**src/rtl/binary_downscale_filter_pkg.sv**
```systemverilog
// Shared constants and types for the nonogram image path.
// Image geometry matches the stored camera photo. The downscaled grid is
// one bit per GRID_BLK x GRID_BLK block.
package nonogram_pkg;

  localparam int IMG_W    = 320;
  localparam int IMG_H    = 240;
  localparam int GRID_BLK = 8;
  localparam int GRID_W   = IMG_W / GRID_BLK;
  localparam int GRID_H   = IMG_H / GRID_BLK;

  typedef enum logic [1:0] {
    IDLE  = 2'd0,
    ACCUM = 2'd1,
    DONE  = 2'd2
  } bds_state_t;

endpackage

```
**src/rtl/binary_downscale_filter_if.sv**
```systemverilog
// Row-stream bundle between the thresholding path, the downscaler and the
// constraint-generator storage.
// The optional black_blocks_out statistic exists only when BDS_STATS_EN is
// defined.
interface binary_downscale_filter_if import nonogram_pkg::*; #(
  parameter int IN_W = IMG_W,
  parameter int IN_H = IMG_H,
  parameter int BLK  = GRID_BLK
);

  localparam int OUT_W  = IN_W / BLK;
  localparam int IDX_W  = $clog2(IN_H / BLK);
  localparam int STAT_W = $clog2(IN_W * IN_H / BLK / BLK + 1);

  logic              start_in;
  logic              row_valid_in;
  logic [IN_W-1:0]   row_in;
  logic              row_valid_out;
  logic [OUT_W-1:0]  row_out;
  logic [IDX_W-1:0]  row_idx_out;
  logic              busy_out;
  logic              done_out;
`ifdef BDS_STATS_EN
  logic [STAT_W-1:0] black_blocks_out;

  modport master (
    output start_in, row_valid_in, row_in,
    input  row_valid_out, row_out, row_idx_out, busy_out, done_out,
           black_blocks_out
  );

  modport slave (
    input  start_in, row_valid_in, row_in,
    output row_valid_out, row_out, row_idx_out, busy_out, done_out,
           black_blocks_out
  );
`else
  modport master (
    output start_in, row_valid_in, row_in,
    input  row_valid_out, row_out, row_idx_out, busy_out, done_out
  );

  modport slave (
    input  start_in, row_valid_in, row_in,
    output row_valid_out, row_out, row_idx_out, busy_out, done_out
  );
`endif

endinterface

```
**src/rtl/binary_downscale_filter_popcount8.sv**
```systemverilog
// Combinational population count of one 8-pixel block slice.
module popcount8 (
  input  logic [7:0] i_bits,
  output logic [3:0] o_count
);

  // Sum the eight pixel bits.
  always_comb begin
    o_count = 4'd0;
    for (int i = 0; i < 8; i++) begin
      o_count = o_count + {3'b000, i_bits[i]};
    end
  end

endmodule

```
**src/rtl/binary_downscale_filter.sv**
```systemverilog
// Streaming 8x8 majority box filter: one 320-pixel binary row in per
// accepted cycle, one 40-bit row out per band of BLK accepted rows, and a
// done pulse after the last band.
// Optional feature macro: BDS_STATS_EN adds a per-frame count of set
// output bits (black_blocks_out).
module binary_downscale_filter import nonogram_pkg::*; #(
  parameter int IN_W   = IMG_W,
  parameter int IN_H   = IMG_H,
  parameter int BLK    = GRID_BLK,
  parameter int THRESH = 32
) (
  input  logic clk_in,
  input  logic reset_in,
  binary_downscale_filter_if.slave bus
);

  localparam int NB     = IN_W / BLK;
  localparam int NBANDS = IN_H / BLK;
  localparam int IDX_W  = $clog2(NBANDS);
  localparam int BAND_W = $clog2(BLK);
  localparam int CNT_W  = $clog2(BLK * BLK + 1);
  localparam int STAT_W = $clog2(IN_W * IN_H / BLK / BLK + 1);

  localparam logic [1:0] ST_IDLE  = 2'(IDLE);
  localparam logic [1:0] ST_ACCUM = 2'(ACCUM);
  localparam logic [1:0] ST_DONE  = 2'(DONE);

  logic [1:0]        r_state;
  logic [BAND_W-1:0] r_band_row;
  logic [IDX_W-1:0]  r_out_row;
  logic              r_busy;
  logic              r_done;
  logic              r_valid;
  logic [NB-1:0]     r_row_out;
  logic [IDX_W-1:0]  r_row_idx;
  logic [CNT_W-1:0]  r_cnt [NB];

  logic [3:0]        w_pc [NB];
  logic [CNT_W-1:0]  w_sum [NB];
  logic [NB-1:0]     w_bits;
  logic              w_accept;
  logic              w_band_end;
  logic              w_last_band;

  // One popcount per block column of the incoming row.
  for (genvar k = 0; k < NB; k++) begin : g_pc
    popcount8 u_pc (
      .i_bits  (bus.row_in[k*BLK +: 8]),
      .o_count (w_pc[k])
    );
  end

  // A row counts only while accumulating and not being overridden by start.
  always_comb begin
    w_accept    = (r_state == ST_ACCUM) && bus.row_valid_in && !bus.start_in;
    w_band_end  = w_accept && (r_band_row == BAND_W'(BLK - 1));
    w_last_band = (r_out_row == IDX_W'(NBANDS - 1));
  end

  // Block totals including the current row, and their majority decision.
  always_comb begin
    for (int k = 0; k < NB; k++) begin
      w_sum[k]  = r_cnt[k] + {{(CNT_W-4){1'b0}}, w_pc[k]};
      w_bits[k] = (w_sum[k] >= CNT_W'(THRESH));
    end
  end

  // Frame sequencing, output row register and status pulses.
  always_ff @(posedge clk_in or posedge reset_in) begin
    if (reset_in) begin
      r_state    <= ST_IDLE;
      r_band_row <= '0;
      r_out_row  <= '0;
      r_busy     <= 1'b0;
      r_done     <= 1'b0;
      r_valid    <= 1'b0;
      r_row_out  <= '0;
      r_row_idx  <= '0;
    end else begin
      r_valid <= 1'b0;
      r_done  <= 1'b0;
      if (bus.start_in) begin
        // start in any state (re)opens a frame; an aborted frame gets no done
        r_state    <= ST_ACCUM;
        r_band_row <= '0;
        r_out_row  <= '0;
        r_busy     <= 1'b1;
      end else begin
        case (r_state)
          ST_IDLE: begin
            r_state <= ST_IDLE;
          end
          ST_ACCUM: begin
            if (w_band_end) begin
              r_band_row <= '0;
              r_valid    <= 1'b1;
              r_row_out  <= w_bits;
              r_row_idx  <= r_out_row;
              if (w_last_band) begin
                r_out_row <= '0;
                r_state   <= ST_DONE;
              end else begin
                r_out_row <= r_out_row + IDX_W'(1);
              end
            end else if (w_accept) begin
              r_band_row <= r_band_row + BAND_W'(1);
            end
          end
          ST_DONE: begin
            r_done  <= 1'b1;
            r_busy  <= 1'b0;
            r_state <= ST_IDLE;
          end
          default: begin
            r_busy  <= 1'b0;
            r_state <= ST_IDLE;
          end
        endcase
      end
    end
  end

  // Per-block black-pixel counters; zeroed on start and at each band end.
  always_ff @(posedge clk_in or posedge reset_in) begin
    if (reset_in) begin
      for (int k = 0; k < NB; k++) r_cnt[k] <= '0;
    end else if (bus.start_in || w_band_end) begin
      for (int k = 0; k < NB; k++) r_cnt[k] <= '0;
    end else if (w_accept) begin
      for (int k = 0; k < NB; k++) r_cnt[k] <= w_sum[k];
    end
  end

  assign bus.row_valid_out = r_valid;
  assign bus.row_out       = r_row_out;
  assign bus.row_idx_out   = r_row_idx;
  assign bus.busy_out      = r_busy;
  assign bus.done_out      = r_done;

`ifdef BDS_STATS_EN
  logic [STAT_W-1:0] r_black_blocks;
  logic [STAT_W-1:0] w_band_ones;

  // Number of set bits in the row about to be emitted.
  always_comb begin
    w_band_ones = '0;
    for (int k = 0; k < NB; k++) begin
      w_band_ones = w_band_ones + STAT_W'(w_bits[k]);
    end
  end

  // Running frame total of set output bits.
  always_ff @(posedge clk_in or posedge reset_in) begin
    if (reset_in) begin
      r_black_blocks <= '0;
    end else if (bus.start_in) begin
      r_black_blocks <= '0;
    end else if (w_band_end) begin
      r_black_blocks <= r_black_blocks + w_band_ones;
    end
  end

  assign bus.black_blocks_out = r_black_blocks;
`endif

endmodule
```
**src/flat_wrapper.sv**
```systemverilog
// flat-port wrapper written by rule: the top's interface ports become plain ports
module binary_downscale_filter_flat import nonogram_pkg::*;
#(
  parameter int IN_W   = IMG_W,
  parameter int IN_H   = IMG_H,
  parameter int BLK    = GRID_BLK,
  parameter int THRESH = 32
)
  (clk_in, reset_in, bus_start_in, bus_row_valid_in, bus_row_in, bus_row_valid_out, bus_row_out, bus_row_idx_out, bus_busy_out, bus_done_out);
  binary_downscale_filter_if #(.IN_W(IN_W), .IN_H(IN_H), .BLK(BLK)) bus_i ();
  input  logic clk_in;
  input  logic reset_in;
  input wire logic [$bits(bus_i.start_in)-1:0] bus_start_in;
  input wire logic [$bits(bus_i.row_valid_in)-1:0] bus_row_valid_in;
  input wire logic [$bits(bus_i.row_in)-1:0] bus_row_in;
  output wire logic [$bits(bus_i.row_valid_out)-1:0] bus_row_valid_out;
  output wire logic [$bits(bus_i.row_out)-1:0] bus_row_out;
  output wire logic [$bits(bus_i.row_idx_out)-1:0] bus_row_idx_out;
  output wire logic [$bits(bus_i.busy_out)-1:0] bus_busy_out;
  output wire logic [$bits(bus_i.done_out)-1:0] bus_done_out;
  assign bus_i.start_in = bus_start_in;
  assign bus_i.row_valid_in = bus_row_valid_in;
  assign bus_i.row_in = bus_row_in;
  assign bus_row_valid_out = bus_i.row_valid_out;
  assign bus_row_out = bus_i.row_out;
  assign bus_row_idx_out = bus_i.row_idx_out;
  assign bus_busy_out = bus_i.busy_out;
  assign bus_done_out = bus_i.done_out;
  binary_downscale_filter #(.IN_W(IN_W), .IN_H(IN_H), .BLK(BLK), .THRESH(THRESH)) u_core (.clk_in(clk_in), .reset_in(reset_in), .bus(bus_i));
endmodule
```
**config.mk**
```make
export PLATFORM = ihp-sg13g2
export DESIGN_NAME = binary_downscale_filter_flat
export DESIGN_NICKNAME = d
export VERILOG_FILES = /design/src/rtl/binary_downscale_filter_pkg.sv /design/src/rtl/binary_downscale_filter_if.sv /design/src/rtl/binary_downscale_filter_popcount8.sv /design/src/rtl/binary_downscale_filter.sv /design/src/flat_wrapper.sv
export SDC_FILE = /design/constraint.sdc
export NUM_CORES = 1
export LEC_CHECK = 0
export BUFFER_PORTS_ARGS = -buffer_cell sg13g2_buf_4
export CORE_ASPECT_RATIO = 0.6
export CORE_MARGIN = 35
export CORE_UTILIZATION = 56
export DETAILED_ROUTE_END_ITERATION = 16
export PLACE_DENSITY = 0.89
export SETUP_SLACK_MARGIN = 0.3
export SLEW_MARGIN = 20
export SYNTH_ARGS = -nofsm -noshare
export SYNTH_HDL_FRONTEND = slang
export SYNTH_HIERARCHICAL = 1
export SYNTH_SLANG_ARGS = --single-unit
```
**constraint.sdc**
```tcl
create_clock -name clk_in -period 7.2 [get_ports clk_in]
set_input_delay 1.44 -clock clk_in [delete_from_list [all_inputs] [get_ports clk_in]]
set_output_delay 1.44 -clock clk_in [all_outputs]
set_load 0.1 [all_outputs]
```
After elaboration in Yosys (flattened, before gate mapping)

Index checks and enable logic that the tools add are counted.
Widths: inputs -> output; s select.

Output and inout bits: 48
Input bits: 324
Register bits: 338

Order comparisons: 40
Bitwise operators: 1
Multiplexer cells: 21
Reductions and logical operators: 15
Add/subtract/negate cells: 322
Equal/unequal tests: 7

Operators by type and width:

| kind                | number |
|---|---|
| $add 4x1->4         | 160 |
| $mux 280            | 2 |
| $add 7x4->7         | 40 |
| $ge 7x6->1 const B  | 40 |
| $add 3x1->4         | 40 |
| $add 2x1->3         | 40 |
| $add 1x1->2         | 40 |
| $mux 5              | 4 |
| $mux 3              | 4 |
| $mux 2              | 4 |
| $mux 1              | 7 |
| $ne 3x2->1 const B  | 2 |
| $reduce_and 2->1    | 3 |
| $reduce_bool 2->1   | 3 |
| $add 5x1->5 const B | 1 |
| $eq 5x5->1 const B  | 1 |
| $add 3x1->3 const B | 1 |
| $eq 3x3->1 const B  | 1 |
| $logic_and 1x1->1   | 3 |
| $reduce_and 3->1    | 1 |
| $reduce_bool 3->1   | 1 |
| $eq 2x1->1 const B  | 1 |
| $eq 2x2->1 const B  | 1 |
| $logic_not 2->1     | 1 |
| other kinds (5)     | 5 |

Depth between registers and ports, before layout

Gate-level depths: netlist of run 1.

Depth after elaboration: 10
Depth in mapped cells: 13
Depth with buffers taken out: 11

Cells and area by module

Netlist of run 1, hierarchy kept.

Modules (own cells, without submodules):

| module                  | times used | area an instance (um^2) | sequential area each (um^2) | cells an instance |
|---|---|---|---|---|
| binary_downscale_filter | 1          | 45610.7                 | 16558.2                     | 3408 |
| popcount8               | 40         | 431.8                   | 0.0                         | 41 |

Worst setup path before layout of run 1

Ideal clock, no wire load.

Kind: input-to-reg
From: in bus_row_in[105]
To: reg u_core.r_row_out[13], in the netlist u_core/bus.row_out[13]
Path slack: 4.039 ns
Data arrival time: 3.021 ns
Setup time: 0.141 ns
Buffers on the path: 2
Cell stages on the path: 12
Path through: xnor2_1 > xnor2_1 > mux2_2 > a221oi_1 > xnor2_1 > a22oi_1 > buf_2 > nor4_1 > or4_1 > buf_1 > and4_1 > a221oi_1

RTL lines:

| element              | line                          | source |
|---|---|---|
| from (decl)          | flat_wrapper.sv:15            | `input wire logic [$bits(bus_i.row_in)-1:0] bus_row_in;` |
| to (signal assigned) | binary_downscale_filter.sv:97 | `r_row_out <= w_bits;` |
| to (decl)            | binary_downscale_filter.sv:34 | `logic [NB-1:0] r_row_out;` |

Final worst setup path of run 1

From: in bus_row_valid_in
To: reg u_core/r_cnt[136] (netlist bit)

Cells in the longest elaborated chain, start to end: 5
Elaborated cells between the ends (all ways): 6

Ends and longest elaborated chain:

| element                                              | line                           | source |
|---|---|---|
| from (decl)                                          | flat_wrapper.sv:14             | `input wire logic [$bits(bus_i.row_valid_in)-1:0] bus_row_valid_in;` |
| $logic_and 1x1->1 (*) (2 in a row)                   | binary_downscale_filter.sv:55  | `w_accept = (r_state == ST_ACCUM) && bus.row_valid_in && !bus.start_in;` |
| $logic_and 1x1->1                                    | binary_downscale_filter.sv:56  | `w_band_end = w_accept && (r_band_row == BAND_W'(BLK - 1));` |
| $logic_or 1x1->1                                     | binary_downscale_filter.sv:127 | `end else if (bus.start_in \|\| w_band_end) begin` |
| $mux 280 / $reduce_bool 2->1 (equally long branches) | n/a                            |  |
| to (decl)                                            | binary_downscale_filter.sv:36  | `logic [CNT_W-1:0] r_cnt [NB];` |

Mark *: on every way between the ends. The rest lies on a longest branch, timed or not.
A chain may end at the register's enable or synchronous reset.

==> results of run 1 <==
==> registers in the layout, indices dropped and copies added (netlist names) <==
name	flops
u_core/bus.busy_out	1
u_core/bus.row_valid_out	1
u_core/r_cnt	280
u_core/bus.row_idx_out	5
u_core/r_out_row	5
u_core/bus.row_out	40
u_core/r_state	2
u_core/bus.done_out	1
u_core/r_band_row	3
==> through the flow <==
| step | setup WS [ps] | power [W] | hold slack, ps | instance area (sq um) |
|---|---|---|---|---|
| after floorplan | 2680 | 0.00413 | 250 | 62900 |
| after global placement | 3420 | 0.00436 | 271 | 65600 |
| after detailed placement | 3250 | 0.00444 | 275 | 65600 |
| after CTS | 3590 | 0.00621 | 266 | 68200 |
| after global routing | 3340 | 0.00647 | 278 | 68200 |
| final | 3510 | 0.00624 | 278 | 68200 |
==> layout by cell type, fill, tap and decap left out, drive strengths merged, types with 65 or more instances in the layout <==
cell    Yosys  layout
a21o      195     195
a21oi     282     282
a221oi     84      84
a22oi      81      81
and2       74      74
buf       490     662
dfrbpq    338     338
inv       315     315
mux2       91      91
nand2     564     564
nand2b    161     161
nand3     211     211
nand3b     65      65
nor2      422     422
nor3      234     234
nor4      155     155
o21ai     503     503
or2        72      72
or3       133     133
or4        71      71
xnor2     375     375
==> critical path, cell delays in order <==
cell      delay (ps)
buf_4             60
nand3b_1         230
nor2_1           400
nand2_1          340
buf_1            250
buf_1            210
buf_1            170
buf_1            160
buf_1            190
buf_1            130
or4_1            210
o21ai_1           40
==> metal layers <==
layer   up-vias  routed length [um]  track usage  share of wire
Metal2    16200               69700        0.247           0.51
Metal5        -                 102            0        0.00074
Metal3     1323               61500        0.168           0.45
Metal1    17900                   -            -              -
Metal4       22                6340      0.00121          0.046
==> cell families after synthesis <==
group,synth area share
mux,0.0286
xor+xnor,0.0937
flops,0.263
simple gates,0.331
compound gates,0.186
buf+inv,0.0973
==> power breakdown <==
part | total (W) | switching (W) | internal [W]
clock network | 0.00178 | 0.000603 | 0.00117
logic | 0.00157 | 0.000943 | 0.000629
registers | 0.00289 | 0.000146 | 0.00275
total | 0.00624 | 0.00169 | 0.00455
==> final cells by class <==
class                           count  area [sq um]
Inverter                          315          1720
Clock buffer                       58          2630
Timing Repair Buffer              604          7080
Sequential cell                   338         16600
Fill cell                        5747         41300
Multi-Input combinational cell   3905         40200
==> path summary, 6_finish.rpt <==
kind | from | endpoint | slack [ps] | cells past startpoint
worst min register to register | u_core/r_state[0] | u_core/bus.done_out | 280 | 1
worst max-delay path | bus_row_valid_in | u_core/r_cnt[136] | 3510 | 12
max in group asynchronous | reset_in | u_core/r_cnt[235] | 4090 | 9
worst min-delay path | u_core/r_state[0] | u_core/bus.done_out | 280 | 1
min in group asynchronous | reset_in | u_core/r_cnt[79] | 1420 | 2
worst max register to register | u_core/r_state[0] | u_core/r_cnt[136] | 4540 | 11
==> results.toml, run 1 <==
[clock_network]
cts.root.buffer_cell = "buf_16"
cts_buffer_depth = 3
postCtsResizedCells = 0
numCtsBuffers = 52
clk_latency_ps = 290
clock_sinks = 338
cts_tree = "built"
htreeDepth = 3
cts_setup_buffers = 0
path_clk_slew_ps = 30
ctsHoldBuffers = 0

[global_routing]
antenna_found_initial = 0
track_usage = 0.102
grt_pass1_vias = 33900
grt_pass1_wl_mm = 214
overflow = 0
grt_max_degree = 9

[yosys]
synth_top_area_cell = "dfrbpq_1"
synth-main-ff-cell = "dfrbpq_1"
synth_cell_types = 34
synth_area_leaders = "dfrbpq_1 26%, xnor2_1 8.7%, o21ai_1 7.3%"
ys_warn_count = 44
syn_area_sq_um = 62900
ys_seq_area_frac = 0.263
yosys-top-cells-count = "564 x nand2_1, 503 x o21ai_1, 375 x xnor2_1, 367 x nor2_1, 338 x dfrbpq_1"
synth_seq_cells = 338
syn_inst = 5048
synth_nets = 5372
synth.avg_cell_area_sq_um = 12.5
yosysMostFrequentCell = "nand2_1"
synth_top_cell_area_share = 0.263

[power]
vdd_drop_max_mv = 2.86
leakagePower_nw = 3000
p_per_area_nw_per_um2 = 91.5

[floorplan]
core.rowCount = 67
taps = 0
die_h_um = 330
initial_core_util = 0.574
die_x_um = 503
dieArea_sq_um = 166000
core_area_sq_um = 110000
pin_count = 372

[drt]
antenna_left = 0
remaining_drc_errors = 0
drt_pre_antenna_iters = 5
vias = 35400
routedWlPerCell_um = 26.4
via_per_inst = 6.78
routed_wirelength_mm = 138
drtIter0Drc = 2163

[sta]
period_needed_ps = 3690
drv_fanout = 0
fin_skew_ps = 7.04
fmax_mhz = 271
rsz0062_at_grt = "no"
worst_pin_slew_ps = 596
finalCritPeriodShare = 0.512
relSlewSlack = 0.762
maxSlewViolCount = 0
hold_viol_final = 0
setup_violations = 0
setup_tns_ps = 0

[placement]
dp_hpwl_mm = 110
io_buffers = 371
dp.cells = 5162
globalplace.congestion = 0.541

[layout]
fin_util = 0.623
area_growth_pct = 8.45
drive_above_1_share = 0.112
layoutNonFillerInstCount = 5220
nets = 5540
diodes = 0

[worst_setup_path]
critPathLaunchType = "input pin"
critPathArrivalTime_ps = 3840
crit_type = "input pin to flip-flop"
critPathRequiredTime_ps = 7360
worstSetupEndpointType = "flip-flop"
cp_max_fo = 8

[flow_run]
maxCapViolCount = 0

[min_path]
hold_path.class = "flip-flop to flip-flop"

[status]
status = "completed"
Note: power is estimated with default switching activity, not from simulation.
==> run 2: changes to the inputs <==
==> constraint.sdc (replaced) <==
create_clock -name clk_in -period 3.3 [get_ports clk_in]
set_input_delay 0.66 -clock clk_in [delete_from_list [all_inputs] [get_ports clk_in]]
set_output_delay 0.66 -clock clk_in [all_outputs]
set_load 0.1 [all_outputs]
==> run 2 against run 1 <==
Compared with the run above: final cell count increased by 0.36%; critical path depth unchanged; routed wire length decreased by 1.6%; worst setup slack got worse by 2800 ps; register-to-register slack got worse by 3400 ps; die area unchanged; first-iteration DRC count increased by 11%; combinational power increased by 120%; critical endpoint is now u_core/bus.row_out[28].
==> results.toml, run 2 (synthesized netlist as in run 1, its figures left out) <==
[layout]
nets = 5559
seq_area_sq_um = 16600
drive_above_1_share = 0.114
top_register = "u_core/r_cnt"
area_growth_pct = 8.79
diodes = 0
largest_register_ff_count = 280
fillers = 5721
final_common_cell = "nand2_1"
multiInputGateArea_sq_um = 40200
final_cell_mix = "564 x nand2_1, 503 x o21ai_1, 375 x xnor2_1"

[placement]
globalplace.congestion = 0.543
dp_hpwl_mm = 109
io_buffers = 371

[worst_setup_path]
cpPeakStageDelay_ps = 490
critPathLaunchType = "input pin"
critPathRequiredTime_ps = 3450
cp_common_cell = "xnor2_1"
critPathArrivalTime_ps = 2740
cp_max_fo = 7
cp_cell_sequence = "buf_4, xnor2_1, xnor2_1, xnor2_1, nor2_1, a221oi_1, xnor2_1, a21oi_1, nor2_1, a221oi_1, mux2_1, nor3_1"
worstSetupEndpointType = "flip-flop"
cp_slowest_cell = "a221oi_1"
crit_type = "input pin to flip-flop"

[min_path]
hold_path.class = "flip-flop to flip-flop"

[global_routing]
antenna_found_initial = 0
overflow = 0
grt_pass1_vias = 34200
track_usage = 0.101
grt_pass1_wl_mm = 214
grt_max_degree = 9

[status]
status = "completed"

[clock_network]
path_clk_slew_ps = 30
htreeDepth = 3
postCtsResizedCells = 0
numCtsBuffers = 52
cts_tree = "built"
cts.root.buffer_cell = "buf_16"
cts_buffer_depth = 3
clock_sinks = 338
clk_latency_ps = 280
cts_setup_buffers = 0
ctsHoldBuffers = 0

[floorplan]
initial_core_util = 0.574
die_x_um = 503
pin_count = 372
core_area_sq_um = 110000
taps = 0
die_h_um = 330
core.rowCount = 67
dieArea_sq_um = 166000

[sta]
finalCritPeriodShare = 0.785
worst_pin_slew_ps = 578
rsz0062_at_grt = "no"
period_needed_ps = 2590
maxSlewViolCount = 0
drv_fanout = 0
hold_viol_final = 0
fmax_mhz = 386
fin_skew_ps = 6.51
setup_violations = 0
setup_tns_ps = 0
hold_slack_ps = 268
relSlewSlack = 0.770

[flow_run]
maxCapViolCount = 0

[drt]
drt_pre_antenna_iters = 5
routedWlPerCell_um = 25.9
metal4_length_mm = 4.75
vias = 35100
wl_metal3_mm = 60.7
routed_wirelength_mm = 135
route.layer.metal2.wl_mm = 70.0
remaining_drc_errors = 0
antenna_left = 0
drtIter0Drc = 2411
via_per_inst = 6.70

[power]
leakagePower_nw = 2980
p_total_w = 0.0136
vdd_drop_max_mv = 9.70
p_per_area_nw_per_um2 = 199
## run 2: report_power, final
group	internal, W	total [W]	switching (W)
clock network	0.00255	0.00387	0.00131
registers	0.00600	0.00631	0.000315
logic	0.00138	0.00341	0.00203
total	0.00993	0.0136	0.00365
## run 2: stage by stage
| stage | instance area, sq um | setup slack (ps) | std cells | utilization |
|---|---|---|---|---|
| detailed placement | 65800 | 514 | 5181 | 0.601 |
| floorplan | 62900 | 919 | 5048 | - |
| global placement | 65800 | 615 | 5181 | 0.601 |
| global route | 68400 | 583 | 5239 | 0.625 |
| finish | 68400 | 711 | 5239 | 0.625 |
| CTS | 68400 | 800 | 5239 | 0.625 |
## run 2: routing by layer
metal	global-route usage	vias up	share of wire
Metal3	0.166	1007	0.45
Metal2	0.243	16200	0.52
Metal1	-	17900	-
Metal4	0.00191	9	0.035
Metal5	0	-	0.00016
## run 2: cell type report
cell class,count,share of cell area
multi-input cells,3905,0.588
flip-flops and latches,338,0.242
repair buffers,623,0.106
inverters,315,0.0252
clock buffers,58,0.0385
## run 2: path summary, 6_finish.rpt
kind                                    from                     end  slack, ps  cells after the start
setup / recovery             bus_row_in[225]  u_core/bus.row_out[28]        710                     12
hold / removal             u_core/r_state[0]     u_core/bus.done_out        270                      1
setup reg to reg           u_core/r_state[1]       u_core/r_cnt[219]       1170                      9
hold reg to reg            u_core/r_state[0]     u_core/bus.done_out        270                      1
max in group asynchronous           reset_in       u_core/r_cnt[219]       1710                      6
min in group asynchronous           reset_in  u_core/bus.row_out[26]        780                      3
## run 2: critical path: cells and delay by family
kind	cells	cell delay, ps
xor gates and xnor gates	4	700
muxes	1	270
and+or+nand+nor	3	240
AOI/OAI and AO/OA	3	810
buffers and inverters	1	80
==> run 3: changes to the inputs <==
==> constraint.sdc (replaced) <==
create_clock -name clk_in -period 2.1 [get_ports clk_in]
set_input_delay 0.42 -clock clk_in [delete_from_list [all_inputs] [get_ports clk_in]]
set_output_delay 0.42 -clock clk_in [all_outputs]
set_load 0.1 [all_outputs]
==> run 3 against run 2 <==
Compared with the run above: the flow now finishes with violations (negative setup slack); sequential power is 58% higher; via count is 20% higher; hold slack hardly changed; routed wire length is 29% higher; die area stayed put; total power is 78% higher; global-route usage is 1.9 points higher; combinational power is 140% higher; largest power group unchanged.
==> results.toml, run 3 (synthesized netlist as in run 1, its figures left out) <==
[status]
status = "finished with violations"
failed_checks = "negative setup slack"

[sta]
period_needed_ps = 2190
relSlewSlack = 0.869
fmax_mhz = 456
fin_ws_ps = -93.4
finalCritPeriodShare = 1.04
maxSlewViolCount = 0
fin_skew_ps = 9.17
drv_fanout = 0
worst_pin_slew_ps = 329
rsz0062_at_grt = "yes"
setup_violations = 14
hold_viol_final = 0

[worst_setup_path]
crit_type = "input pin to flip-flop"
cp-startpoint = "bus_row_in[35]"
r2r_cells = 9
worstSetupEndpointType = "flip-flop"
rr_startpoint = "u_core/r_state[1]"
critPathArrivalTime_ps = 2340
cp_max_fo = 4
worstSetupPathDepth = 14
cp_cell_sequence = "buf_16, xnor2_1, xnor2_1, buf_1, mux2_2, a221oi_1, xnor2_1, a22oi_1, buf_2, buf_8, nor4_2, a21o_1, or4_1, o21ai_1"
critPathLaunchType = "input pin"
worst_path_dominant_cell_family = "compound AO/OA/AOI/OAI gates"
cp_slowest_cell = "a22oi_1"
critPathRequiredTime_ps = 2250
cp_common_cell = "xnor2_1"
reg2reg_slack_ps = 310
r2r-end = "u_core/r_cnt[225]"
path_buf_inv = 4
cpPeakStageDelay_ps = 210
crit_end = "u_core/r_cnt[248]"

[power]
vdd_drop_max_mv = 11.2
leakagePower_nw = 2510
p_per_area_nw_per_um2 = 299

[clock_network]
htreeDepth = 3
clk_latency_ps = 280
cts_buffer_depth = 3
clock_sinks = 338
numCtsBuffers = 52
path_clk_slew_ps = 30
cts.root.buffer_cell = "buf_16"
cts_tree = "built"

[placement]
io_buffers = 371
dp_hpwl_mm = 120
globalplace.congestion = 0.543
place_area_sq_um = 71700
dp.cells = 5792

[floorplan]
dieArea_sq_um = 166000
core.rowCount = 67
pin_count = 372
die_h_um = 330
core_area_sq_um = 110000
taps = 0
initial_core_util = 0.574
die_x_um = 503

[drt]
routed_wirelength_mm = 175
antenna_left = 0
route.layer.metal2.wl_mm = 87.6
wl_metal3_mm = 69.8
via_per_inst = 6.86
remaining_drc_errors = 0
metal4_length_mm = 17.3
routedWlPerCell_um = 28.4
routed.top_layer = "Metal5"
drt_pre_antenna_iters = 5
drtIter0Drc = 3374
vias = 42300

[layout]
seq_area_sq_um = 16600
largest_register_ff_count = 280
diodes = 0
area_growth_pct = 28.9
final_cell_mix = "883 x buf_1, 559 x nand2_1, 503 x o21ai_1"
design_area_sq_um = 81100
nets = 6481
fillers = 4429
layoutNonFillerInstCount = 6161
multiInputGateArea_sq_um = 42800
drive_above_1_share = 0.197
final_common_cell = "buf_1"
top_register = "u_core/r_cnt"

[global_routing]
grt_pass1_wl_mm = 251
antenna_found_initial = 0
grt_max_degree = 9
overflow = 0
grt_pass1_vias = 38400
track_usage = 0.120

[min_path]
hold_path.class = "flip-flop to flip-flop"
hold_start = "u_core/r_state[0]"

[flow_run]
maxCapViolCount = 0
run 3: timing repair:
item	4_1_cts	5_1_grt
setup buffers	180	131
gates resized for setup	350	198
pin swaps	469	373
hold buffers	0	0
setup endpoints to repair	214	274
run 3: worst register-to-register path, delay by kind of cell, from the launching register on:
family	cells	stage delay (ps)
simple gates	3	500
compound gates	2	260
flops	1	190
buf+inv	4	690
run 3: metrics by stage:
step	hold slack, ps	setup slack (ps)	TNS [ps]	power (W)	util
final	268	-93.4	-555	0.0242	0.740
after global routing	253	-175	-1910	0.0250	0.740
after CTS	247	162	0	0.0231	0.719
after detailed placement	261	-210	-21660	0.0163	0.655
after global placement	262	-156	-6130	0.0159	0.655
after floorplan	250	70.9	0	0.0143	-
run 3: layer usage:
| layer | up-vias | global-route usage |
|---|---|---|
| Metal5 | - | 0.000183 |
| Metal4 | 62 | 0.00934 |
| Metal3 | 2891 | 0.180 |
| Metal2 | 19500 | 0.304 |
| Metal1 | 19800 | - |
run 3: worst min path at each step:
stage | cells past startpoint | to
after global placement | 1 | u_core/bus.done_out
final | 1 | u_core/bus.done_out
after detailed placement | 1 | u_core/bus.done_out
after global routing | 2 | u_core/r_band_row[1]
after floorplan | 1 | u_core/bus.done_out
after CTS | 2 | u_core/r_band_row[1]
run 3: final cells by class:
class | instances | area share
sequential | 338 | 0.204
inverter | 315 | 0.0214
multi-input combinational | 3905 | 0.528
timing repair buffer | 1545 | 0.214
clock buffer | 58 | 0.0325
run 3: report_power, final:
part / total, W / internal, W / switching [W]
clock: 0.00614 / 0.00402 / 0.00212
combinational: 0.00811 / 0.00373 / 0.00437
sequential: 0.00997 / 0.00942 / 0.000545
